This design was run with a modified .lib file in place of the original IHP SG13G2 PDK's. Gate delays, capacitances and power were changed (see the excerpt below), so these are not the results of the original IHP SG13G2. The PDK's .lef, .gds and wire RC files are unchanged.

[src/rtl/pic_ack_sequencer.sv]
// pic_ack_sequencer
//
// Control sequencer for the in-service path of an 8259-compatible PIC.
// Picks the winning request against the current highest in-service level and
// the rotation state, raises INT, walks the 2-pulse (8086) or 3-pulse (8080)
// INTA sequence, and drives latch/clear/EOI/rotate controls into the
// in-service block. OCW2 commands (EOI variants, rotation, set-priority) are
// decoded here as well.
//
// Ports:
//   clock, reset               system clock, synchronous active-high reset
//   interrupt_request   [7:0]  IRR contents
//   interrupt_mask      [7:0]  IMR, 1 = masked
//   highest_level_in_service   one-hot highest ISR bit, 0 = none
//   int_ack_begin / _end       one-cycle strobes on INTA falling / rising edge
//   mode_8086                  1 = 2-pulse sequence, 0 = 3-pulse sequence
//   auto_eoi                   automatic EOI on the last INTA
//   ocw2_write, ocw2_data      OCW2 strobe and data {R,SL,EOI,x,x,L[2:0]}
//   int_out                    INT to the CPU
//   interrupt           [7:0]  one-hot level being acknowledged
//   latch_in_service           one-cycle ISR set strobe
//   clear_request       [7:0]  one-cycle IRR clear mask
//   end_of_interrupt    [7:0]  one-cycle ISR clear mask
//   priority_rotate     [2:0]  lowest-priority level (highest = rotate+1)
//   ack_phase           [1:0]  0 idle/between pulses, 1..3 INTA pulse number
//   spurious                   acknowledge found no valid request
//   ack_level           [2:0]  level index for the vector (SPURIOUS_LEVEL
//                              when spurious)
//   debug_state         [2:0]  current sequencer state
//
// Handshake: there is no valid/ready pair here. Every input strobe is a
// single-cycle pulse that is acted on in the cycle it is high, and only in
// the state that expects it; every output pulse is registered and lasts
// exactly one cycle.

module pic_ack_sequencer #(
    parameter int         NUM_IR         = 8,
    parameter logic [2:0] SPURIOUS_LEVEL = 3'd7
) (
    input  logic              clock,
    input  logic              reset,
    input  logic [NUM_IR-1:0] interrupt_request,
    input  logic [NUM_IR-1:0] interrupt_mask,
    input  logic [NUM_IR-1:0] highest_level_in_service,
    input  logic              int_ack_begin,
    input  logic              int_ack_end,
    input  logic              mode_8086,
    input  logic              auto_eoi,
    input  logic              ocw2_write,
    input  logic [7:0]        ocw2_data,
    output logic              int_out,
    output logic [NUM_IR-1:0] interrupt,
    output logic              latch_in_service,
    output logic [NUM_IR-1:0] clear_request,
    output logic [NUM_IR-1:0] end_of_interrupt,
    output logic [2:0]        priority_rotate,
    output logic [1:0]        ack_phase,
    output logic              spurious,
    output logic [2:0]        ack_level,
    output logic [2:0]        debug_state
);

    typedef enum logic [2:0] {
        S_IDLE  = 3'd0,
        S_ACK1  = 3'd1,
        S_WAIT2 = 3'd2,
        S_ACK2  = 3'd3,
        S_WAIT3 = 3'd4,
        S_ACK3  = 3'd5
    } state_t;

    state_t state;
    logic   rotate_on_aeoi;

    assign debug_state = state;

    // OCW2 bits [4:3] select the OCW type upstream and carry no meaning here.
    logic unused_ocw2_bits;
    assign unused_ocw2_bits = ^ocw2_data[4:3];

    function automatic logic [2:0] onehot_index(input logic [NUM_IR-1:0] v);
        logic [2:0] idx;
        idx = '0;
        for (int i = 0; i < NUM_IR; i++) begin
            if (v[i]) idx = 3'(i);
        end
        return idx;
    endfunction

    // ------------------------------------------------------------------
    // Resolver. Rotating right by priority_rotate+1 puts the highest
    // priority level at bit 0, so "lowest set bit" is "highest priority".
    // ------------------------------------------------------------------
    logic [NUM_IR-1:0]   pending;
    logic [2:0]          shift;
    logic [2*NUM_IR-1:0] req_dbl;
    logic [2*NUM_IR-1:0] isr_dbl;
    logic                req_any;
    logic                isr_any;
    logic [2:0]          req_pos;
    logic [2:0]          isr_pos;
    logic                req_valid;
    logic [2:0]          res_idx;
    logic [NUM_IR-1:0]   res_onehot;

    always_comb begin
        pending = interrupt_request & ~interrupt_mask;
        shift   = priority_rotate + 3'd1;
        req_dbl = {pending, pending} >> shift;
        isr_dbl = {highest_level_in_service, highest_level_in_service} >> shift;
        req_any = 1'b0;
        isr_any = 1'b0;
        req_pos = '0;
        isr_pos = '0;
        for (int i = NUM_IR - 1; i >= 0; i--) begin
            if (req_dbl[i]) begin
                req_any = 1'b1;
                req_pos = 3'(i);
            end
            if (isr_dbl[i]) begin
                isr_any = 1'b1;
                isr_pos = 3'(i);
            end
        end
        // A request equal to or below the in-service level must wait.
        req_valid  = req_any && (!isr_any || (req_pos < isr_pos));
        res_idx    = req_pos + shift;
        res_onehot = '0;
        res_onehot[res_idx] = 1'b1;
    end

    // ------------------------------------------------------------------
    // OCW2 decode on {R,SL,EOI}
    // ------------------------------------------------------------------
    logic [NUM_IR-1:0] ocw_eoi;
    logic [NUM_IR-1:0] ocw_l_onehot;
    logic              ocw_rot_en;
    logic [2:0]        ocw_rot_val;
    logic              raeoi_set;
    logic              raeoi_clr;

    always_comb begin
        ocw_eoi      = '0;
        ocw_l_onehot = '0;
        ocw_l_onehot[ocw2_data[2:0]] = 1'b1;
        ocw_rot_en   = 1'b0;
        ocw_rot_val  = ocw2_data[2:0];
        raeoi_set    = 1'b0;
        raeoi_clr    = 1'b0;
        if (ocw2_write) begin
            case (ocw2_data[7:5])
                3'b001: ocw_eoi = highest_level_in_service;
                3'b011: ocw_eoi = ocw_l_onehot;
                3'b101: begin
                    // Rotate on non-specific EOI needs something in service.
                    if (|highest_level_in_service) begin
                        ocw_eoi     = highest_level_in_service;
                        ocw_rot_en  = 1'b1;
                        ocw_rot_val = onehot_index(highest_level_in_service);
                    end
                end
                3'b111: begin
                    ocw_eoi    = ocw_l_onehot;
                    ocw_rot_en = 1'b1;
                end
                3'b110:  ocw_rot_en = 1'b1;
                3'b100:  raeoi_set  = 1'b1;
                3'b000:  raeoi_clr  = 1'b1;
                default: ;
            endcase
        end
    end

    // Last INTA pulse of the sequence, where automatic EOI takes effect.
    logic final_end;
    logic aeoi_fire;

    always_comb begin
        final_end = int_ack_end &&
                    (((state == S_ACK2) && mode_8086) || (state == S_ACK3));
        aeoi_fire = final_end && auto_eoi && !spurious;
    end

    // ------------------------------------------------------------------
    // Sequencer with registered outputs
    // ------------------------------------------------------------------
    always_ff @(posedge clock) begin
        if (reset) begin
            state            <= S_IDLE;
            int_out          <= 1'b0;
            interrupt        <= '0;
            latch_in_service <= 1'b0;
            clear_request    <= '0;
            end_of_interrupt <= '0;
            priority_rotate  <= 3'd7;
            ack_phase        <= 2'd0;
            spurious         <= 1'b0;
            ack_level        <= '0;
            rotate_on_aeoi   <= 1'b0;
        end else begin
            latch_in_service <= 1'b0;
            clear_request    <= '0;
            end_of_interrupt <= ocw_eoi | (aeoi_fire ? interrupt : '0);

            // An explicit OCW2 rotate overrides the automatic one.
            if (ocw_rot_en) begin
                priority_rotate <= ocw_rot_val;
            end else if (aeoi_fire && rotate_on_aeoi) begin
                priority_rotate <= onehot_index(interrupt);
            end

            if (raeoi_set) begin
                rotate_on_aeoi <= 1'b1;
            end else if (raeoi_clr) begin
                rotate_on_aeoi <= 1'b0;
            end

            case (state)
                S_IDLE: begin
                    if (int_ack_begin && int_out) begin
                        state     <= S_ACK1;
                        ack_phase <= 2'd1;
                        int_out   <= 1'b0;
                        if (req_valid) begin
                            interrupt        <= res_onehot;
                            latch_in_service <= 1'b1;
                            clear_request    <= res_onehot;
                            spurious         <= 1'b0;
                            ack_level        <= res_idx;
                        end else begin
                            // Request vanished between INT and INTA.
                            interrupt <= '0;
                            spurious  <= 1'b1;
                            ack_level <= SPURIOUS_LEVEL;
                        end
                    end else if (req_valid) begin
                        // INT stays up once raised, even if IRR drops.
                        int_out <= 1'b1;
                    end
                end
                S_ACK1: begin
                    if (int_ack_end) begin
                        state     <= S_WAIT2;
                        ack_phase <= 2'd0;
                    end
                end
                S_WAIT2: begin
                    if (int_ack_begin) begin
                        state     <= S_ACK2;
                        ack_phase <= 2'd2;
                    end
                end
                S_ACK2: begin
                    if (int_ack_end) begin
                        ack_phase <= 2'd0;
                        if (mode_8086) begin
                            state     <= S_IDLE;
                            interrupt <= '0;
                            spurious  <= 1'b0;
                            ack_level <= '0;
                        end else begin
                            state <= S_WAIT3;
                        end
                    end
                end
                S_WAIT3: begin
                    if (int_ack_begin) begin
                        state     <= S_ACK3;
                        ack_phase <= 2'd3;
                    end
                end
                S_ACK3: begin
                    if (int_ack_end) begin
                        state     <= S_IDLE;
                        ack_phase <= 2'd0;
                        interrupt <= '0;
                        spurious  <= 1'b0;
                        ack_level <= '0;
                    end
                end
                default: begin
                    state     <= S_IDLE;
                    ack_phase <= 2'd0;
                end
            endcase
        end
    end

endmodule

[config.mk]
export PLATFORM = ihp-sg13g2
export DESIGN_NAME = pic_ack_sequencer
export DESIGN_NICKNAME = d
export VERILOG_FILES = /design/src/rtl/pic_ack_sequencer.sv
export SDC_FILE = /design/constraint.sdc
export NUM_CORES = 1
export LEC_CHECK = 0
export BUFFER_PORTS_ARGS = -buffer_cell sg13g2_buf_2
export CAP_MARGIN = 20
export CORE_MARGIN = 25
export CORE_UTILIZATION = 50
export DETAILED_ROUTE_END_ITERATION = 8
export LIB_FILES = /design/modified/sg13g2_stdcell_typ_1p20V_25C.lib
export MAX_ROUTING_LAYER = Metal4
export PLACE_DENSITY_LB_ADDON = 0.1
export SYNTH_ARGS = -nofsm -noshare
export SYNTH_HDL_FRONTEND = slang
export SYNTH_SLANG_ARGS = --single-unit
[constraint.sdc]
create_clock -name clock -period 4.14 [get_ports clock]
set_clock_uncertainty 0.15 [all_clocks]
set_input_delay 0.828 -clock clock [delete_from_list [all_inputs] [get_ports clock]]
set_output_delay 0.828 -clock clock [all_outputs]
set_load 0.02 [all_outputs]
[ihp-sg13g2_excerpts/config.mk]
# From ihp-sg13g2/config.mk (excerpt)
# A value set with ?= is a default, which the design's own settings replace.
export DONT_USE_CELLS += \
sg13g2_lgcp_1 \
sg13g2_sighold \
sg13g2_slgcp_1 \
sg13g2_dfrbp_2
export CORE_MARGIN ?= 17.5
export PLACE_DENSITY ?= 0.65
export MIN_ROUTING_LAYER    ?= Metal2
export MAX_ROUTING_LAYER    ?= Metal5
[ihp-sg13g2_excerpts/tech.lef]
# From ihp-sg13g2/lef/sg13g2_tech.lef (excerpt)
LAYER Metal1
  TYPE ROUTING ;
  DIRECTION HORIZONTAL ;
  PITCH 0.42 ;
  WIDTH 0.16 ;
END Metal1
LAYER Metal2
  TYPE ROUTING ;
  DIRECTION VERTICAL ;
  PITCH 0.48 ;
  WIDTH 0.20 ;
END Metal2
LAYER Metal3
  TYPE ROUTING ;
  DIRECTION HORIZONTAL ;
  PITCH 0.42 ;
  WIDTH 0.20 ;
END Metal3
LAYER Metal4
  TYPE ROUTING ;
  DIRECTION VERTICAL ;
  PITCH 0.48 ;
  WIDTH 0.20 ;
END Metal4
LAYER Metal5
  TYPE ROUTING ;
  DIRECTION HORIZONTAL ;
  PITCH 0.42 ;
  WIDTH 0.20 ;
END Metal5
# From ihp-sg13g2/lef/sg13g2_stdcell.lef (excerpt)
SITE CoreSite
  CLASS CORE ;
  SIZE 0.48 BY 3.78 ;
END CoreSite
[ihp-sg13g2_excerpts/setRC.tcl]
# From ihp-sg13g2/setRC.tcl (excerpt)
# kohm/um and pF/um, for estimates until the routed wires are extracted.
set_layer_rc -layer Metal2 -resistance 2.53519E-03 -capacitance 1.69121E-04
set_layer_rc -layer Metal3 -resistance 1.54329E-03 -capacitance 1.82832E-04
set_layer_rc -layer Metal4 -resistance 6.31424E-04 -capacitance 1.66454E-04
set_layer_rc -layer Metal5 -resistance 6.84051E-04 -capacitance 8.57431E-05
set_wire_rc -signal -resistance 2.07259E-03 -capacitance 1.73072E-04
set_wire_rc -clock -resistance 2.48603E-03 -capacitance 1.44812E-04
[ihp-sg13g2_excerpts/modified/cells.lib]
/* modified .lib: these are not the original PDK's values */
/* Excerpt of the modified library that the flow read. Cells: for some kinds of gate, the type with
   the most total area after synthesis of the first run. It also covers part of the worst setup path
   after synthesis of the first run. Some of that path's arcs have their delay table, with only the
   index points near the path's slews and loads. Of an arc's conditions, only those that set its
   delay on the path are kept. Further tables are examples, with their first few index points only.
   Everything else is left out. */
/* /design/modified/sg13g2_stdcell_typ_1p20V_25C.lib (modified) */
library (sg13g2_stdcell_typ_1p20V_25C) {
  delay_model : table_lookup;
  capacitive_load_unit (1,pf);
  leakage_power_unit : "1pW";
  time_unit : "1ns";
  voltage_unit : "1V";
  input_threshold_pct_fall : 50;
  input_threshold_pct_rise : 50;
  nom_voltage : 1.2;
  output_threshold_pct_fall : 50;
  output_threshold_pct_rise : 50;
  slew_lower_threshold_pct_fall : 20;
  slew_lower_threshold_pct_rise : 20;
  slew_upper_threshold_pct_fall : 80;
  slew_upper_threshold_pct_rise : 80;
  power_lut_template (POWER_7x7ds1) {
    variable_1 : input_transition_time;
    variable_2 : total_output_net_capacitance;
  }
  lu_table_template (TIMING_DELAY_7x7ds1) {
    variable_1 : input_net_transition;
    variable_2 : total_output_net_capacitance;
  }
  power_lut_template (passive_POWER_7x1ds1) {
    variable_1 : input_transition_time;
  }
  cell (sg13g2_a21oi_1) {
    area : 9.072;
    cell_leakage_power : 108.753;
    pin (Y) {
      direction : "output";
      function : "!((A1*A2)+B1)";
    }
    pin (A1) {
      direction : "input";
      capacitance : 0.00364684;
      rise_capacitance : 0.00361296;
      fall_capacitance : 0.00368072;
    }
    pin (A2) {
      direction : "input";
      capacitance : 0.00368988;
      rise_capacitance : 0.00374594;
      fall_capacitance : 0.00363382;
    }
    pin (B1) {
      direction : "input";
      capacitance : 0.00348273;
      rise_capacitance : 0.00356805;
      fall_capacitance : 0.00339743;
    }
  }
  cell (sg13g2_a221oi_1) {
    area : 14.5152;
    pin (Y) {
      direction : "output";
      function : "!((A1*A2)+(B1*B2)+C1)";
      timing () {
        related_pin : "C1";
        timing_sense : negative_unate;
        timing_type : combinational;
        when : "(!A1 * !A2 * B1 * !B2)";
        cell_rise (TIMING_DELAY_7x7ds1) {
          index_1 ("0.0186, 0.0966");
          index_2 ("0.001, 0.0234");
          values ( \
            "0.058402, 0.21877", \
            "0.0856641, 0.249773" \
          );
        }
      }
    }
    pin (A1) {
      direction : "input";
      capacitance : 0.00358953;
      rise_capacitance : 0.00355891;
      fall_capacitance : 0.00362014;
    }
    pin (A2) {
      direction : "input";
      capacitance : 0.00363299;
      rise_capacitance : 0.00369142;
      fall_capacitance : 0.00357457;
    }
    pin (B1) {
      direction : "input";
      capacitance : 0.00353868;
      rise_capacitance : 0.00352861;
      fall_capacitance : 0.00354875;
    }
    pin (B2) {
      direction : "input";
      capacitance : 0.00365491;
      rise_capacitance : 0.00373315;
      fall_capacitance : 0.00357669;
    }
    pin (C1) {
      direction : "input";
      capacitance : 0.00345564;
      rise_capacitance : 0.00354938;
      fall_capacitance : 0.0033619;
    }
  }
  cell (sg13g2_and2_1) {
    area : 9.072;
    cell_leakage_power : 127.977;
    pin (X) {
      direction : "output";
      function : "(A*B)";
      timing () {
        related_pin : "A";
        timing_sense : positive_unate;
        timing_type : combinational;
        cell_rise (TIMING_DELAY_7x7ds1) {
          index_1 ("0.0186, 0.0966, 0.174");
          index_2 ("0.001, 0.0234, 0.039");
          values ( \
            "0.0377896, 0.0769967, 0.101907", \
            "0.0561377, 0.0958996, 0.120767", \
            "0.0681783, 0.108411, 0.133407" \
          );
        }
      }
    }
    pin (A) {
      direction : "input";
      capacitance : 0.0031782;
      rise_capacitance : 0.00318046;
      fall_capacitance : 0.00317593;
    }
    pin (B) {
      direction : "input";
      capacitance : 0.00317015;
      rise_capacitance : 0.00323687;
      fall_capacitance : 0.00310343;
    }
  }
  cell (sg13g2_buf_1) {
    area : 7.2576;
    cell_leakage_power : 93.7694;
    pin (X) {
      direction : "output";
      function : "A";
      timing () {
        related_pin : "A";
        timing_sense : positive_unate;
        timing_type : combinational;
        cell_rise (TIMING_DELAY_7x7ds1) {
          index_1 ("0.0186, 0.0966");
          index_2 ("0.001, 0.0234");
          values ( \
            "0.0278325, 0.0645764", \
            "0.0464656, 0.0835677" \
          );
        }
      }
    }
    pin (A) {
      direction : "input";
      capacitance : 0.00307821;
      rise_capacitance : 0.00311811;
      fall_capacitance : 0.00303831;
    }
  }
  cell (sg13g2_dfrbpq_1) {
    area : 48.9888;
    cell_leakage_power : 423.728;
    pin (Q) {
      direction : "output";
      function : "IQ";
      timing () {
        related_pin : "CLK";
        timing_sense : non_unate;
        timing_type : rising_edge;
        cell_rise (TIMING_DELAY_7x7ds1) {
          index_1 ("0.0186, 0.0966, 0.174");
          index_2 ("0.001, 0.0234");
          values ( \
            "0.103166, 0.146227", \
            "0.127963, 0.171403", \
            "0.144904, 0.188265" \
          );
        }
      }
    }
    pin (CLK) {
      direction : "input";
      capacitance : 0.00384986;
      rise_capacitance : 0.0041274;
      fall_capacitance : 0.00352605;
      internal_power () {
        rise_power (passive_POWER_7x1ds1) {
          index_1 ("0.0186, 0.0966");
          values ( \
            "0.0128143, 0.0123662" \
          );
        }
      }
    }
    pin (D) {
      direction : "input";
      capacitance : 0.00197327;
      rise_capacitance : 0.00195925;
      fall_capacitance : 0.00198731;
    }
    pin (RESET_B) {
      direction : "input";
      capacitance : 0.00707046;
      rise_capacitance : 0.00708426;
      fall_capacitance : 0.00705895;
    }
    ff (IQ,IQN) {
      clear : "RESET_B'";
      clocked_on : "CLK";
      next_state : "D";
    }
  }
  cell (sg13g2_inv_1) {
    area : 5.4432;
    cell_leakage_power : 56.7029;
    pin (Y) {
      direction : "output";
      function : "!(A)";
      timing () {
        related_pin : "A";
        timing_sense : negative_unate;
        timing_type : combinational;
        cell_rise (TIMING_DELAY_7x7ds1) {
          index_1 ("0.0186, 0.0966");
          index_2 ("0.001, 0.0234");
          values ( \
            "0.0199478, 0.08235", \
            "0.0386384, 0.123558" \
          );
        }
      }
    }
    pin (A) {
      direction : "input";
      capacitance : 0.00395708;
      rise_capacitance : 0.0040285;
      fall_capacitance : 0.00388568;
    }
  }
  cell (sg13g2_mux2_1) {
    area : 18.144;
    pin (X) {
      direction : "output";
      function : "(!S*A0)+(S*A1)";
      timing () {
        related_pin : "A1";
        timing_sense : positive_unate;
        timing_type : combinational;
        cell_fall (TIMING_DELAY_7x7ds1) {
          index_1 ("0.0186, 0.0966");
          index_2 ("0.001, 0.0234");
          values ( \
            "0.0562562, 0.0996254", \
            "0.0746315, 0.118573" \
          );
        }
      }
    }
    pin (A0) {
      direction : "input";
      capacitance : 0.00272494;
      rise_capacitance : 0.00276655;
      fall_capacitance : 0.00268332;
    }
    pin (A1) {
      direction : "input";
      capacitance : 0.00282692;
      rise_capacitance : 0.00286836;
      fall_capacitance : 0.00278547;
    }
    pin (S) {
      direction : "input";
      capacitance : 0.0049493;
      rise_capacitance : 0.00499466;
      fall_capacitance : 0.00490395;
    }
  }
  cell (sg13g2_mux4_1) {
    area : 38.1024;
    cell_leakage_power : 362.681;
    pin (X) {
      direction : "output";
      function : "(A0*(!S0*!S1))+(A1*(S0*!S1))+(A2*(!S0*S1))+(A3*(S0*S1))";
      internal_power () {
        related_pin : "S1";
        rise_power (POWER_7x7ds1) {
          index_1 ("0.0186, 0.0966");
          index_2 ("0.001, 0.0234");
          values ( \
            "0.00780829, 0.00812245", \
            "0.00811636, 0.00849688" \
          );
        }
      }
    }
    pin (A0) {
      direction : "input";
      capacitance : 0.00272675;
      rise_capacitance : 0.00276936;
      fall_capacitance : 0.00268414;
    }
    pin (A1) {
      direction : "input";
      capacitance : 0.00270455;
      rise_capacitance : 0.00274454;
      fall_capacitance : 0.00266456;
    }
    pin (A2) {
      direction : "input";
      capacitance : 0.00272543;
      rise_capacitance : 0.00276634;
      fall_capacitance : 0.00268451;
    }
    pin (A3) {
      direction : "input";
      capacitance : 0.00278595;
      rise_capacitance : 0.00282572;
      fall_capacitance : 0.00274618;
    }
    pin (S0) {
      direction : "input";
      capacitance : 0.0080838;
      rise_capacitance : 0.00963405;
      fall_capacitance : 0.00653356;
    }
    pin (S1) {
      direction : "input";
      capacitance : 0.00491769;
      rise_capacitance : 0.00497183;
      fall_capacitance : 0.00486354;
    }
  }
  cell (sg13g2_nand2b_1) {
    area : 9.072;
    cell_leakage_power : 109.325;
    pin (Y) {
      direction : "output";
      function : "!(!A_N*B)";
    }
    pin (A_N) {
      direction : "input";
      capacitance : 0.00221976;
      rise_capacitance : 0.00224938;
      fall_capacitance : 0.00219014;
    }
    pin (B) {
      direction : "input";
      capacitance : 0.00299512;
      rise_capacitance : 0.00311227;
      fall_capacitance : 0.00287797;
    }
  }
  cell (sg13g2_nand4_1) {
    area : 10.8864;
    pin (Y) {
      direction : "output";
      function : "!(A*B*C*D)";
      timing () {
        related_pin : "D";
        timing_sense : negative_unate;
        timing_type : combinational;
        cell_rise (TIMING_DELAY_7x7ds1) {
          index_1 ("0.0186, 0.0966");
          index_2 ("0.001, 0.0234");
          values ( \
            "0.0269997, 0.0790916", \
            "0.053387, 0.113726" \
          );
        }
      }
    }
    pin (A) {
      direction : "input";
      capacitance : 0.00284232;
      rise_capacitance : 0.00287345;
      fall_capacitance : 0.00281118;
    }
    pin (B) {
      direction : "input";
      capacitance : 0.00298024;
      rise_capacitance : 0.00307591;
      fall_capacitance : 0.00288455;
    }
    pin (C) {
      direction : "input";
      capacitance : 0.00299878;
      rise_capacitance : 0.00310704;
      fall_capacitance : 0.00289052;
    }
    pin (D) {
      direction : "input";
      capacitance : 0.00296935;
      rise_capacitance : 0.00309006;
      fall_capacitance : 0.00284865;
    }
  }
  cell (sg13g2_nor2_1) {
    area : 7.2576;
    cell_leakage_power : 71.3142;
    pin (Y) {
      direction : "output";
      function : "!(A+B)";
    }
    pin (A) {
      direction : "input";
      capacitance : 0.00349678;
      rise_capacitance : 0.00346401;
      fall_capacitance : 0.00352956;
    }
    pin (B) {
      direction : "input";
      capacitance : 0.00335692;
      rise_capacitance : 0.00344169;
      fall_capacitance : 0.00327214;
    }
  }
  cell (sg13g2_nor2b_1) {
    area : 9.072;
    pin (Y) {
      direction : "output";
      function : "!(A+!B_N)";
      timing () {
        related_pin : "B_N";
        timing_sense : positive_unate;
        timing_type : combinational;
        cell_fall (TIMING_DELAY_7x7ds1) {
          index_1 ("0.0186, 0.0966");
          index_2 ("0.001, 0.0234");
          values ( \
            "0.0383037, 0.0733974", \
            "0.0600105, 0.0958717" \
          );
        }
      }
    }
    pin (A) {
      direction : "input";
      capacitance : 0.003362;
      rise_capacitance : 0.00344699;
      fall_capacitance : 0.00327702;
    }
    pin (B_N) {
      direction : "input";
      capacitance : 0.00260582;
      rise_capacitance : 0.00264055;
      fall_capacitance : 0.0025711;
    }
  }
  cell (sg13g2_o21ai_1) {
    area : 9.072;
    cell_leakage_power : 92.4472;
    pin (Y) {
      direction : "output";
      function : "!((A1+A2)*B1)";
      timing () {
        related_pin : "A1";
        timing_sense : negative_unate;
        timing_type : combinational;
        cell_rise (TIMING_DELAY_7x7ds1) {
          index_1 ("0.0186, 0.0966");
          index_2 ("0.001, 0.0234, 0.039");
          values ( \
            "0.0454522, 0.152066, 0.225069", \
            "0.0648368, 0.174102, 0.247297" \
          );
        }
      }
      internal_power () {
        related_pin : "B1";
        rise_power (POWER_7x7ds1) {
          index_1 ("0.0186, 0.0966");
          index_2 ("0.001, 0.0234, 0.039");
          values ( \
            "0.00144996, 0.00188966, 0.00188313", \
            "0.00131865, 0.00168758, 0.00172094" \
          );
        }
      }
    }
    pin (A1) {
      direction : "input";
      capacitance : 0.00320297;
      rise_capacitance : 0.00329097;
      fall_capacitance : 0.00311497;
    }
    pin (A2) {
      direction : "input";
      capacitance : 0.00317357;
      rise_capacitance : 0.00335116;
      fall_capacitance : 0.00299598;
    }
    pin (B1) {
      direction : "input";
      capacitance : 0.00304915;
      rise_capacitance : 0.00313464;
      fall_capacitance : 0.00296366;
    }
  }
  cell (sg13g2_or2_1) {
    area : 9.072;
    cell_leakage_power : 157.406;
    pin (X) {
      direction : "output";
      function : "(A+B)";
    }
    pin (A) {
      direction : "input";
      capacitance : 0.00246875;
      rise_capacitance : 0.0024593;
      fall_capacitance : 0.00247819;
    }
    pin (B) {
      direction : "input";
      capacitance : 0.00229712;
      rise_capacitance : 0.00234896;
      fall_capacitance : 0.00224527;
    }
  }
  cell (sg13g2_or4_2) {
    area : 16.3296;
    pin (X) {
      direction : "output";
      function : "(A+B+C+D)";
      timing () {
        related_pin : "A";
        timing_sense : positive_unate;
        timing_type : combinational;
        cell_fall (TIMING_DELAY_7x7ds1) {
          index_1 ("0.0186, 0.0966, 0.174");
          index_2 ("0.001, 0.0468, 0.078");
          values ( \
            "0.196948, 0.286479, 0.324654", \
            "0.2192, 0.308569, 0.347509", \
            "0.235792, 0.325445, 0.36412" \
          );
        }
      }
    }
    pin (A) {
      direction : "input";
      capacitance : 0.00256792;
      rise_capacitance : 0.0025786;
      fall_capacitance : 0.00255723;
    }
    pin (B) {
      direction : "input";
      capacitance : 0.00249513;
      rise_capacitance : 0.00252724;
      fall_capacitance : 0.00246302;
    }
    pin (C) {
      direction : "input";
      capacitance : 0.0024635;
      rise_capacitance : 0.00251222;
      fall_capacitance : 0.00241478;
    }
    pin (D) {
      direction : "input";
      capacitance : 0.00237806;
      rise_capacitance : 0.00248319;
      fall_capacitance : 0.00227294;
    }
  }
  cell (sg13g2_tiehi) {
    area : 7.2576;
    cell_leakage_power : 69.0987;
    pin (L_HI) {
      direction : "output";
      function : "1";
    }
  }
  cell (sg13g2_xnor2_1) {
    area : 14.5152;
    cell_leakage_power : 268.778;
    pin (Y) {
      direction : "output";
      function : "!(A^B)";
      timing () {
        related_pin : "A";
        timing_sense : non_unate;
        timing_type : combinational;
        cell_rise (TIMING_DELAY_7x7ds1) {
          index_1 ("0.0186, 0.0966, 0.174");
          index_2 ("0.001, 0.0234");
          values ( \
            "0.0359014, 0.123034", \
            "0.0540789, 0.144265", \
            "0.0653712, 0.162602" \
          );
        }
      }
    }
    pin (A) {
      direction : "input";
      capacitance : 0.00702724;
      rise_capacitance : 0.00706873;
      fall_capacitance : 0.00698575;
    }
    pin (B) {
      direction : "input";
      capacitance : 0.00636039;
      rise_capacitance : 0.00638701;
      fall_capacitance : 0.00633376;
    }
  }
}
(results with the modified .lib)
-- The excerpt's cells in the synthesized netlist of the first run
- cells by type (cell type ; number ; area of all instances (um2)):
    dfrbpq_1 ; 39 ; 1910.6
    mux4_1 ; 18 ; 685.8
    mux2_1 ; 22 ; 399.2
    o21ai_1 ; 28 ; 254.0
    nor2_1 ; 34 ; 246.8
    a21oi_1 ; 22 ; 199.6
    nand2b_1 ; 21 ; 190.5
    nor2b_1 ; 14 ; 127.0
    and2_1 ; 13 ; 117.9
    a221oi_1 ; 8 ; 116.1
    or2_1 ; 11 ; 99.8
    buf_1 ; 12 ; 87.1
    inv_1 ; 14 ; 76.2
    xnor2_1 ; 4 ; 58.1
    nand4_1 ; 4 ; 43.5
    or4_2 ; 2 ; 32.7
    tiehi ; 1 ; 7.3
    types not in the excerpt (17) ; 86 ; 892.3
    total ; 353 ; 5544.5

-- Worst setup path after synthesis of the first run, arc by arc
No wires, ideal clock.
- path kind: input -> register
- arrival at the input port: 0.8280 ns
- arc by arc (cell type ; pins ; edges ; slew at the input (ns) ; load capacitance (pF) ; arc delay (ns)):
    nor2b_1 ; B_N to Y ; fall to fall ; 0.0000 ; 0.0108 ; 0.0485
    mux2_1 ; A1 to X ; fall to fall ; 0.0302 ; 0.0055 ; 0.0677
    mux4_1 ; A3 to X ; fall to fall ; 0.0246 ; 0.0095 ; 0.1187
    or4_2 ; A to X ; fall to fall ; 0.0357 ; 0.0094 ; 0.2182
    nand4_1 ; D to Y ; fall to rise ; 0.0533 ; 0.0068 ; 0.0531
    a221oi_1 ; A2 to Y ; rise to fall ; 0.0456 ; 0.0109 ; 0.1073
    or4_2 ; D to X ; fall to fall ; 0.1056 ; 0.0100 ; 0.2010
    a221oi_1 ; C1 to Y ; fall to rise ; 0.0544 ; 0.0134 ; 0.1604
    a21o_1 ; A2 to X ; rise to rise ; 0.2250 ; 0.0020 ; 0.1510
- arrival time: 1.9539 ns
- required time: 3.9120 ns
- setup slack: 1.9581 ns

(results with the modified .lib)
==> results of run 1 <==
-- path summary, 6_finish.rpt --
| path | startpoint | end | slack [ps] | depth (start not counted) |
|---|---|---|---|---|
| max | interrupt_request[5] | interrupt[7]$_SDFFE_PP0P_ | 1830 | 10 |
| min | ack_phase[1]$_SDFFE_PP0P_ | ack_phase[1]$_SDFFE_PP0P_ | 50 | 2 |
| max reg2reg | priority_rotate[0]$_SDFFE_PP1P_ | interrupt[7]$_SDFFE_PP0P_ | 2110 | 9 |
| min reg2reg | ack_phase[1]$_SDFFE_PP0P_ | ack_phase[1]$_SDFFE_PP0P_ | 50 | 2 |
-- Yosys cell counts --
cell | count | area, µm²
a21o_1 | 9 | 114.3
a21o_2 | 1 | 14.52
a21oi_1 | 22 | 199.6
a221oi_1 | 8 | 116.1
a22oi_1 | 9 | 97.64
and2_1 | 13 | 117.9
and2_2 | 1 | 10.89
and3_1 | 4 | 50.80
and4_1 | 1 | 14.52
buf_1 | 12 | 87.09
buf_16 | 1 | 45.36
buf_2 | 3 | 27.22
dfrbpq_1 | 39 | 1911
inv_1 | 14 | 76.20
inv_2 | 1 | 7.258
mux2_1 | 22 | 399.2
mux4_1 | 18 | 685.8
nand2_1 | 20 | 145.2
nand2b_1 | 21 | 190.5
nand3_1 | 12 | 108.9
nand3b_1 | 2 | 25.40
nand4_1 | 4 | 43.55
nor2_1 | 34 | 246.8
nor2b_1 | 14 | 127.0
nor3_1 | 14 | 127.0
nor4_1 | 3 | 32.66
o21ai_1 | 28 | 254.0
or2_1 | 11 | 99.79
or3_1 | 1 | 12.70
or4_1 | 1 | 14.52
or4_2 | 2 | 32.66
tiehi | 1 | 7.258
xnor2_1 | 4 | 58.06
xor2_1 | 3 | 43.55
-- logic make-up (layout without fill, tap and decap cells) --
logic type | Yosys count | in the layout | synth area share (%)
multiplexers | 40 | 40 | 19.57
flip-flops | 39 | 39 | 34.46
AND/OR/NAND/NOR | 158 | 158 | 25.26
other | 1 | 39 | 0.1309
buffers and inverters | 31 | 114 | 4.385
AO/OA/AOI/OAI | 77 | 77 | 14.36
XOR/XNOR | 7 | 7 | 1.833
-- power by group through the flow --
stage          registers, W  logic [W]  clock network [W]
3_3_place_gp       0.000646   0.000337                  0
4_1_cts            0.000643   0.000345           0.000196
5_1_grt            0.000645   0.000380           0.000212
6_report           0.000642   0.000343           0.000192
3_5_place_dp       0.000647   0.000344                  0
2_1_floorplan      0.000656   0.000249                  0
-- routing by layer --
metal,GRT usage [%],part of all wire (%),up-vias,routed length (µm)
Metal5,-,0,-,0
Metal4,0,2.3,0,274
Metal3,10.11,43,60,5066
Metal2,17.59,55,1239,6550
Metal1,-,-,1525,-
-- metrics by stage --
stage / hold WS [ps] / setup WS (ps) / util (%) / std cells / power (W)
after floorplan: 67.63 / 1958 / - / 391 / 0.0009050
after global placement: 42.10 / 1723 / 60.31 / 464 / 0.0009831
after detailed placement: 45.89 / 1695 / 60.31 / 464 / 0.0009908
after CTS: 51.24 / 1830 / 61.59 / 474 / 0.001184
after global routing: 60.35 / 1731 / 61.59 / 474 / 0.001237
final: 47.53 / 1829 / 61.59 / 474 / 0.001177
-- cell type report --
| cell class | instances | area (µm²) |
|---|---|---|
| clock buffers | 9 | 130.6 |
| repair buffers | 89 | 780.2 |
| clock inverters | 1 | 5.443 |
| flip-flops and latches | 39 | 1911 |
| tie cells | 39 | 283.0 |
| inverters | 15 | 83.46 |
| multi-input cells | 282 | 3384 |
| fillers | 602 | 4102 |
-- critical path: cells and delay by family --
| kind | cells | cell delay [ps] |
|---|---|---|
| buf+inv | 1 | 30 |
| simple gates | 4 | 580 |
| mux | 2 | 200 |
| compound gates | 3 | 560 |
-- flip-flops by register name, summed over array words and instances, names as in the netlist --
signal,count
rotate_on_aeoi,1
int_out,1
debug_state,3
interrupt,8
priority_rotate,3
ack_phase,2
ack_level,3
clear_request,8
latch_in_service,1
spurious,1
end_of_interrupt,8
==> metrics.csv, run 1 <==
metric,value,unit
status,finished clean,
power.internal,0.0008634,W
num_rows,27,
die_x,155.3,µm
final_cell_mix,"74 x buf_2, 39 x dfrbpq_1, 39 x tiehi, 34 x nor2_1, 28 x o21ai_1",
cts_tree,done,
slowest_delay,250,ps
dieArea,0.02412,mm²
antenna_found_initial,0,
grt_pass1_wl,18450,µm
grt_max_degree,9,
power.leakage,311.3,nW
p_seq_share,54.6,%
drive_gt1_share,18.57,%
syn_area,0.005545,mm²
viasPerCell,5.958,
final_area,0.006577,mm²
synthCells,353,
power_frac_comb,29.1,%
crit_path_end_kind,flip-flop,
yosysWarnings,1,
grt_pass1_vias,2925,
final_nets,514,
coreArea,0.01068,mm²
cts.sinks,39,
ys_seq_area_share,34.46,%
path_cells,buf_2 > nor2b_1 > mux2_1 > mux4_1 > or4_2 > nand4_1 > a221oi_1 > or4_2 > a221oi_1 > a21o_1,
required,4040,ps
finalCritPeriodShare,55.82,%
cp_slowest_cell,a221oi_1,
avgRoutedWirePerCell,25.09,µm
drv_fanout,0,
place_congestion,0.6860,
ys_ff_latch,39,
hold_path.class,flip-flop to flip-flop,
layout_commonest_cell,buf_2,
maxCapViolations,0,
wirelength,11890,µm
dp_hpwl,9861,µm
cts_root_buffer,buf_4,
rsz0062_at_grt,no,
finalCriticalPeriod,2311,ps
power.share.clock,16.3,%
ioPinCount,77,
cts_setup_buffers,0,
startpoint_type,primary input,
tapCellCount,0,
antenna_cells,0,
cts_buffer_depth,2,
setup_viol,0,
firstDrtPassIters,4,
route.vias.total,2824,
drtIter0Drc,192,
ctsHoldBuffers,0,
slew_violations,0,
slew_headroom,85.93,%
fin_setup_tns,0,ps
timing.fmax,432.7,MHz
fp.dieH,155.3,µm
cts-resized-gates,0,
placed_area,0.006441,mm²
worstSetupPathType,primary input to flip-flop,
clk_pin_slew,30,ps
drcViolationCount,0,
ys_types,34,
start_util,51.92,%
power.density,179.0,mW/mm²
clkLatencyLatePin,130,ps
cts_made_buffers,9,
track_usage,9.315,%
crit_arrival,2210,ps
drtAntennaViolNets,0,
swShare,26.64,%
syn_area_per_cell,15.71,µm²
hold_viol,0,
worstMarginPinSlew,352.7,ps
overflow,0,
ir_drop,1.888,mV
p_sw,0.0003136,W
ctsHtreeMaxLevel,3,
cp_max_fo,4,
syn_to_final_growth,18.62,%
io_buffers,74,
No activity file was read; power rests on OpenSTA's default activity.
==> run 2, diff against run 1 <==
--- a/config.mk
+++ b/config.mk
@@ -5,6 +5,7 @@
 export SDC_FILE = /design/constraint.sdc
 export NUM_CORES = 1
 export LEC_CHECK = 0
+export ABC_AREA = 1
 export BUFFER_PORTS_ARGS = -buffer_cell sg13g2_buf_2
 export CAP_MARGIN = 20
 export CORE_MARGIN = 25
==> constraint.sdc (replaced) <==
create_clock -name clock -period 2.4 [get_ports clock]
set_clock_uncertainty 0.15 [all_clocks]
set_input_delay 0.48 -clock clock [delete_from_list [all_inputs] [get_ports clock]]
set_output_delay 0.48 -clock clock [all_outputs]
set_load 0.02 [all_outputs]
(results with the modified .lib)
==> metrics.csv, run 2 <==
metric,value,unit
ys_top_cells_by_count,"88 x nor2_1, 54 x nor3_1, 49 x inv_1",
clk_pin_slew,30,ps
finalCritPeriodShare,77.62,%
num_rows,28,
crit_path_end_kind,flip-flop,
power.density,348.4,mW/mm²
fill_cells,686,
layout_commonest_cell,nor2_1,
cts_tree,done,
io_buffers,74,
dieArea,0.02503,mm²
path_cells,buf_1 > nand2_2 > xor2_1 > inv_2 > buf_1 > nor3_1 > nor2_1 > nor2_1 > nor2b_1 > nor2b_1 > nor2b_1 > o21ai_1 > o21ai_1 > nor2_1 > nor2b_2 > nor2b_1 > nor2b_2 > nor3_2 > nand2_2 > nor2b_2 > nor2b_1 > nor2b_2,
ctsHtreeMaxLevel,3,
slew_violations,0,
ys_types,33,
cts.sinks,39,
place_congestion,0.6203,
worstHoldStart,int_out$_SDFFE_PP0P_,
crit_top_cell,nor2b_1,
pre_cts_ws,523.0,ps
setup_viol,0,
cts_setup_buffers,0,
cp_slowest_cell,dfrbpq_1,
wl_metal2,7148,µm
antenna_cells,0,
cp_top_family,simple AND/OR/NAND/NOR gates,
drcViolationCount,0,
firstDrtPassIters,5,
syn_to_final_growth,16.99,%
avgRoutedWirePerCell,21.00,µm
antenna_found_initial,0,
seqCellArea,0.001911,mm²
start_util,51.43,%
cts_made_buffers,9,
coreArea,0.01138,mm²
ys_ff_latch,39,
dp_hpwl,10750,µm
ctsHoldBuffers,0,
drtIter0Drc,222,
maxCapViolations,0,
hold_viol,0,
ys_seq_area_share,32.64,%
startpoint_type,flip-flop,
fin_setup_tns,0,ps
grt_max_degree,9,
overflow,0,
final_nets,640,
yosysWarnings,1,
drtAntennaViolNets,0,
cp_num_buf_inv,3,
startpoint,priority_rotate[0]$_SDFFE_PP1P_,
syn_area_per_cell,12.40,µm²
wl_metal3,5040,µm
synthCells,472,
timing.fmax,536.8,MHz
cts-resized-gates,0,
synth_top_area_share,32.64,%
reg.largest.list,"clear_request (8), end_of_interrupt (8), interrupt (8)",
route.vias.total,3290,
finalCriticalPeriod,1863,ps
ioPinCount,77,
viasPerCell,5.483,
synthTopCellsByArea,"dfrbpq_1 33%, nor2_1 11%, nor3_1 8.4%, nor2b_1 5.1%, o21ai_1 5.1%",
power.leakage,332.6,nW
worstSetupPathType,flip-flop to flip-flop,
slew_headroom,90.16,%
grt_pass1_vias,3377,
wirelength,12600,µm
crit_arrival,1760,ps
status,finished clean,
synth_ff_type,dfrbpq_1,
rsz0062_at_grt,no,
slowest_delay,240,ps
track_usage,10.02,%
required,2300,ps
grt_pass1_wl,20790,µm
tapCellCount,0,
wl_metal4,412,µm
multiInputGateArea,0.003387,mm²
drive_gt1_share,24.50,%
synth_most_common_cell,nor2_1,
clkLatencyLatePin,130,ps
ir_drop,4.109,mV
die_x,158.2,µm
timing.final.ws_setup,537.0,ps
hold_path.class,flip-flop to flip-flop,
yosys.area.top_type,dfrbpq_1,
r2r-start,priority_rotate[0]$_SDFFE_PP1P_,
cp_max_fo,8,
syn_area,0.005853,mm²
utilization,60.17,%
cts_root_buffer,buf_4,
hold_ws,62.17,ps
worstMarginPinSlew,246.7,ps
fp.dieH,158.2,µm
cts_buffer_depth,2,
final_cell_mix,"88 x nor2_1, 74 x buf_2, 54 x nor3_1, 50 x inv_1",
drv_fanout,0,
run 2: cell types whose count changed after synthesis, moves of 11 or more:
cell,previous run,this run
a21oi_1,22,10
inv_1,14,49
mux2_1,22,0
mux4_1,18,0
nand2_1,20,31
nand2_2,0,11
nand2b_1,21,4
nor2_1,34,88
nor2b_1,14,33
nor2b_2,0,21
nor3_1,14,54
nor3_2,0,11
or2_1,11,0
run 2: metal layers:
metal   vias to the layer above  GRT usage (%)  share of wire (%)
Metal1                     1782              -                  -
Metal2                     1435          19.25                 57
Metal3                       73          10.40                 40
Metal4                        0         0.3158                3.3
Metal5                        -              -                  0
run 2: cell families (layout without fill, tap and decap cells):
logic type	count (synthesis)	count (layout)	share of synthesized area [%]
multiplexers	1	1	0.3410
flip-flops	39	39	32.64
AO/OA/AOI/OAI	56	56	9.075
AND/OR/NAND/NOR	301	301	46.97
XOR/XNOR	6	6	1.488
other	1	39	0.1240
buffers and inverters	68	158	9.362
run 2: report_power, final:
| group | internal [W] | switching, W |
|---|---|---|
| logic | 0.000352 | 0.000548 |
| clock network | 0.000154 | 0.000179 |
| registers | 0.00112 | 0.0000322 |
| total | 0.00163 | 0.000759 |
run 2: final cells by class:
| class | instances | share of cell area, % |
|---|---|---|
| inverter | 54 | 4.584 |
| multi-input combinational | 364 | 49.47 |
| sequential | 39 | 27.90 |
| clock buffer | 9 | 1.908 |
| timing repair buffer | 94 | 11.92 |
| clock inverter | 1 | 0.07949 |
| tie | 39 | 4.134 |
run 2: path summary, 6_finish.rpt:
check | cells after the start | to | slack, ps
min | 2 | int_out$_SDFFE_PP0P_ | 60
max reg2reg | 22 | interrupt[4]$_SDFFE_PP0P_ | 540
min reg2reg | 2 | int_out$_SDFFE_PP0P_ | 60
max | 22 | interrupt[4]$_SDFFE_PP0P_ | 540
run 2: worst register-to-register path: cells and delay by family, from the launching register on:
family	cells	stage delay, ps
DFF	1	240
and+or+nand+nor	16	740
xor gates and xnor gates	1	200
AOI/OAI and AO/OA	2	100
buffers and inverters	3	360
run 2: per-stage QoR:
stage	total power, W	cell area (µm²)	cells
floorplan	0.001875	6129	510
global placement	0.002043	6711	590
detailed placement	0.002059	6711	590
CTS	0.002400	6848	600
global route	0.002539	6848	600
finish	0.002386	6848	600
==> run 3, diff against run 2 <==
==> constraint.sdc (replaced) <==
create_clock -name clock -period 1.85 [get_ports clock]
set_clock_uncertainty 0.15 [all_clocks]
set_input_delay 0.37 -clock clock [delete_from_list [all_inputs] [get_ports clock]]
set_output_delay 0.37 -clock clock [all_outputs]
set_load 0.02 [all_outputs]
(results with the modified .lib)
==> metrics.csv, run 3 (same netlist as run 2, synthesis figures left out) <==
metric,value,unit
power.density,452.6,mW/mm²
antenna_cells,0,
tapCellCount,0,
min_to,int_out$_SDFFE_PP0P_,
grt_pass1_wl,20970,µm
worstHoldStart,int_out$_SDFFE_PP0P_,
avgRoutedWirePerCell,21.17,µm
syn_to_final_growth,17.85,%
dieArea,0.02503,mm²
overflow,0,
ctsHoldBuffers,0,
timing.fmax,582.6,MHz
slew_headroom,92.16,%
dp_hpwl,10920,µm
ioPinCount,77,
hold_path.class,flip-flop to flip-flop,
cts_root_buffer,buf_4,
seqCellArea,0.001911,mm²
maxCapViolations,0,
r2r-start,priority_rotate[0]$_SDFFE_PP1P_,
multiInputGateArea,0.003387,mm²
required,1750,ps
cts_made_buffers,9,
coreArea,0.01138,mm²
worstMarginPinSlew,196.5,ps
wirelength,12810,µm
crit_arrival,1610,ps
fin_setup_tns,0,ps
io_buffers,74,
cts_setup_buffers,0,
rrSetupSlack,130,ps
p_total,0.003122,W
reg.largest.list,"clear_request (8), end_of_interrupt (8), interrupt (8)",
ir_drop,5.797,mV
drcViolationCount,0,
layout_commonest_cell,nor2_1,
clk_pin_slew,30,ps
crit_path_end_kind,flip-flop,
grt_pass1_vias,3389,
path_cells,nand2_2 > xor2_1 > buf_1 > buf_1 > nor3_1 > nor2_1 > nand2_2 > nor2_1 > nor2b_2 > nor2b_2 > xnor2_1 > xnor2_1 > inv_2 > nor3_2 > nand2_2 > nor2b_2 > nor2b_1 > nor2b_2,
num_rows,28,
status,finished clean,
fp.dieH,158.2,µm
worstSetupPathType,flip-flop to flip-flop,
cts.sinks,39,
clkLatencyLatePin,120,ps
utilization,60.62,%
route.vias.total,3291,
rsz0062_at_grt,no,
cp_num_buf_inv,3,
drive_gt1_share,25.12,%
fill_cells,682,
drtIter0Drc,290,
track_usage,10.20,%
slew_violations,0,
cp_slowest_cell,dfrbpq_1,
rr_worst_depth,18,
grt_max_degree,9,
pre_cts_ws,101.1,ps
final_cell_mix,"88 x nor2_1, 78 x buf_2, 54 x nor3_1, 50 x inv_1",
place_congestion,0.6123,
timing.final.ws_setup,133.5,ps
cp_top_family,simple AND/OR/NAND/NOR gates,
r2r-end,interrupt[3]$_SDFFE_PP0P_,
antenna_found_initial,0,
viasPerCell,5.440,
ctsHtreeMaxLevel,3,
cts_tree,done,
final_nets,645,
finalCriticalPeriod,1716,ps
die_x,158.2,µm
cts_buffer_depth,2,
hold_viol,0,
drtAntennaViolNets,0,
power.leakage,332.5,nW
start_util,51.43,%
startpoint_type,flip-flop,
crit_top_cell,nor2b_2,
firstDrtPassIters,4,
slowest_delay,240,ps
setup_viol,0,
whs_path_depth,2,
finalCritPeriodShare,92.78,%
drv_fanout,0,
cts-resized-gates,0,
cp_max_fo,8,
## run 3: worst max-delay path by stage
stage	from	endpoint	slack [ps]	depth (start not counted)
after floorplan	interrupt_request[5]	interrupt[2]$_SDFFE_PP0P_	330	18
final	priority_rotate[0]$_SDFFE_PP1P_	interrupt[3]$_SDFFE_PP0P_	130	18
after global routing	priority_rotate[0]$_SDFFE_PP1P_	interrupt[3]$_SDFFE_PP0P_	0.1	18
after detailed placement	priority_rotate[0]$_SDFFE_PP1P_	interrupt[4]$_SDFFE_PP0P_	100	20
after CTS	priority_rotate[0]$_SDFFE_PP1P_	interrupt[4]$_SDFFE_PP0P_	90	20
after global placement	interrupt_request[3]	interrupt[3]$_SDFFE_PP0P_	140	19
## run 3: metrics by stage
step	cells	cell area (µm²)	hold slack, ps
after floorplan	510	6129	62.40
after global placement	594	6753	57.05
after detailed placement	594	6753	60.37
after CTS	604	6889	65.11
after global routing	605	6898	73.67
final	605	6898	63.18
## run 3: final cells by class
| cell class | count | share of cell area (%) |
|---|---|---|
| multi-input combinational | 364 | 49.11 |
| sequential | 39 | 27.70 |
| timing repair buffer | 99 | 12.57 |
| inverter | 54 | 4.550 |
| tie | 39 | 4.103 |
| clock buffer | 9 | 1.894 |
| clock inverter | 1 | 0.07891 |
## run 3: worst min-delay path, cell delays in order, from the launching register on
cell,delay (ps)
dfrbpq_1,120
a21oi_1,40
nor3_1,20
## run 3: power breakdown
part | internal, W | switching (W)
Combinational | 0.000467 | 0.000723
Sequential | 0.00145 | 0.0000423
Clock | 0.000200 | 0.000236
## run 3: per-layer routing
layer	wire length [µm]	GRT usage, %
Metal5	0	-
Metal4	495	0.1300
Metal3	5089	10.34
Metal2	7225	20.08
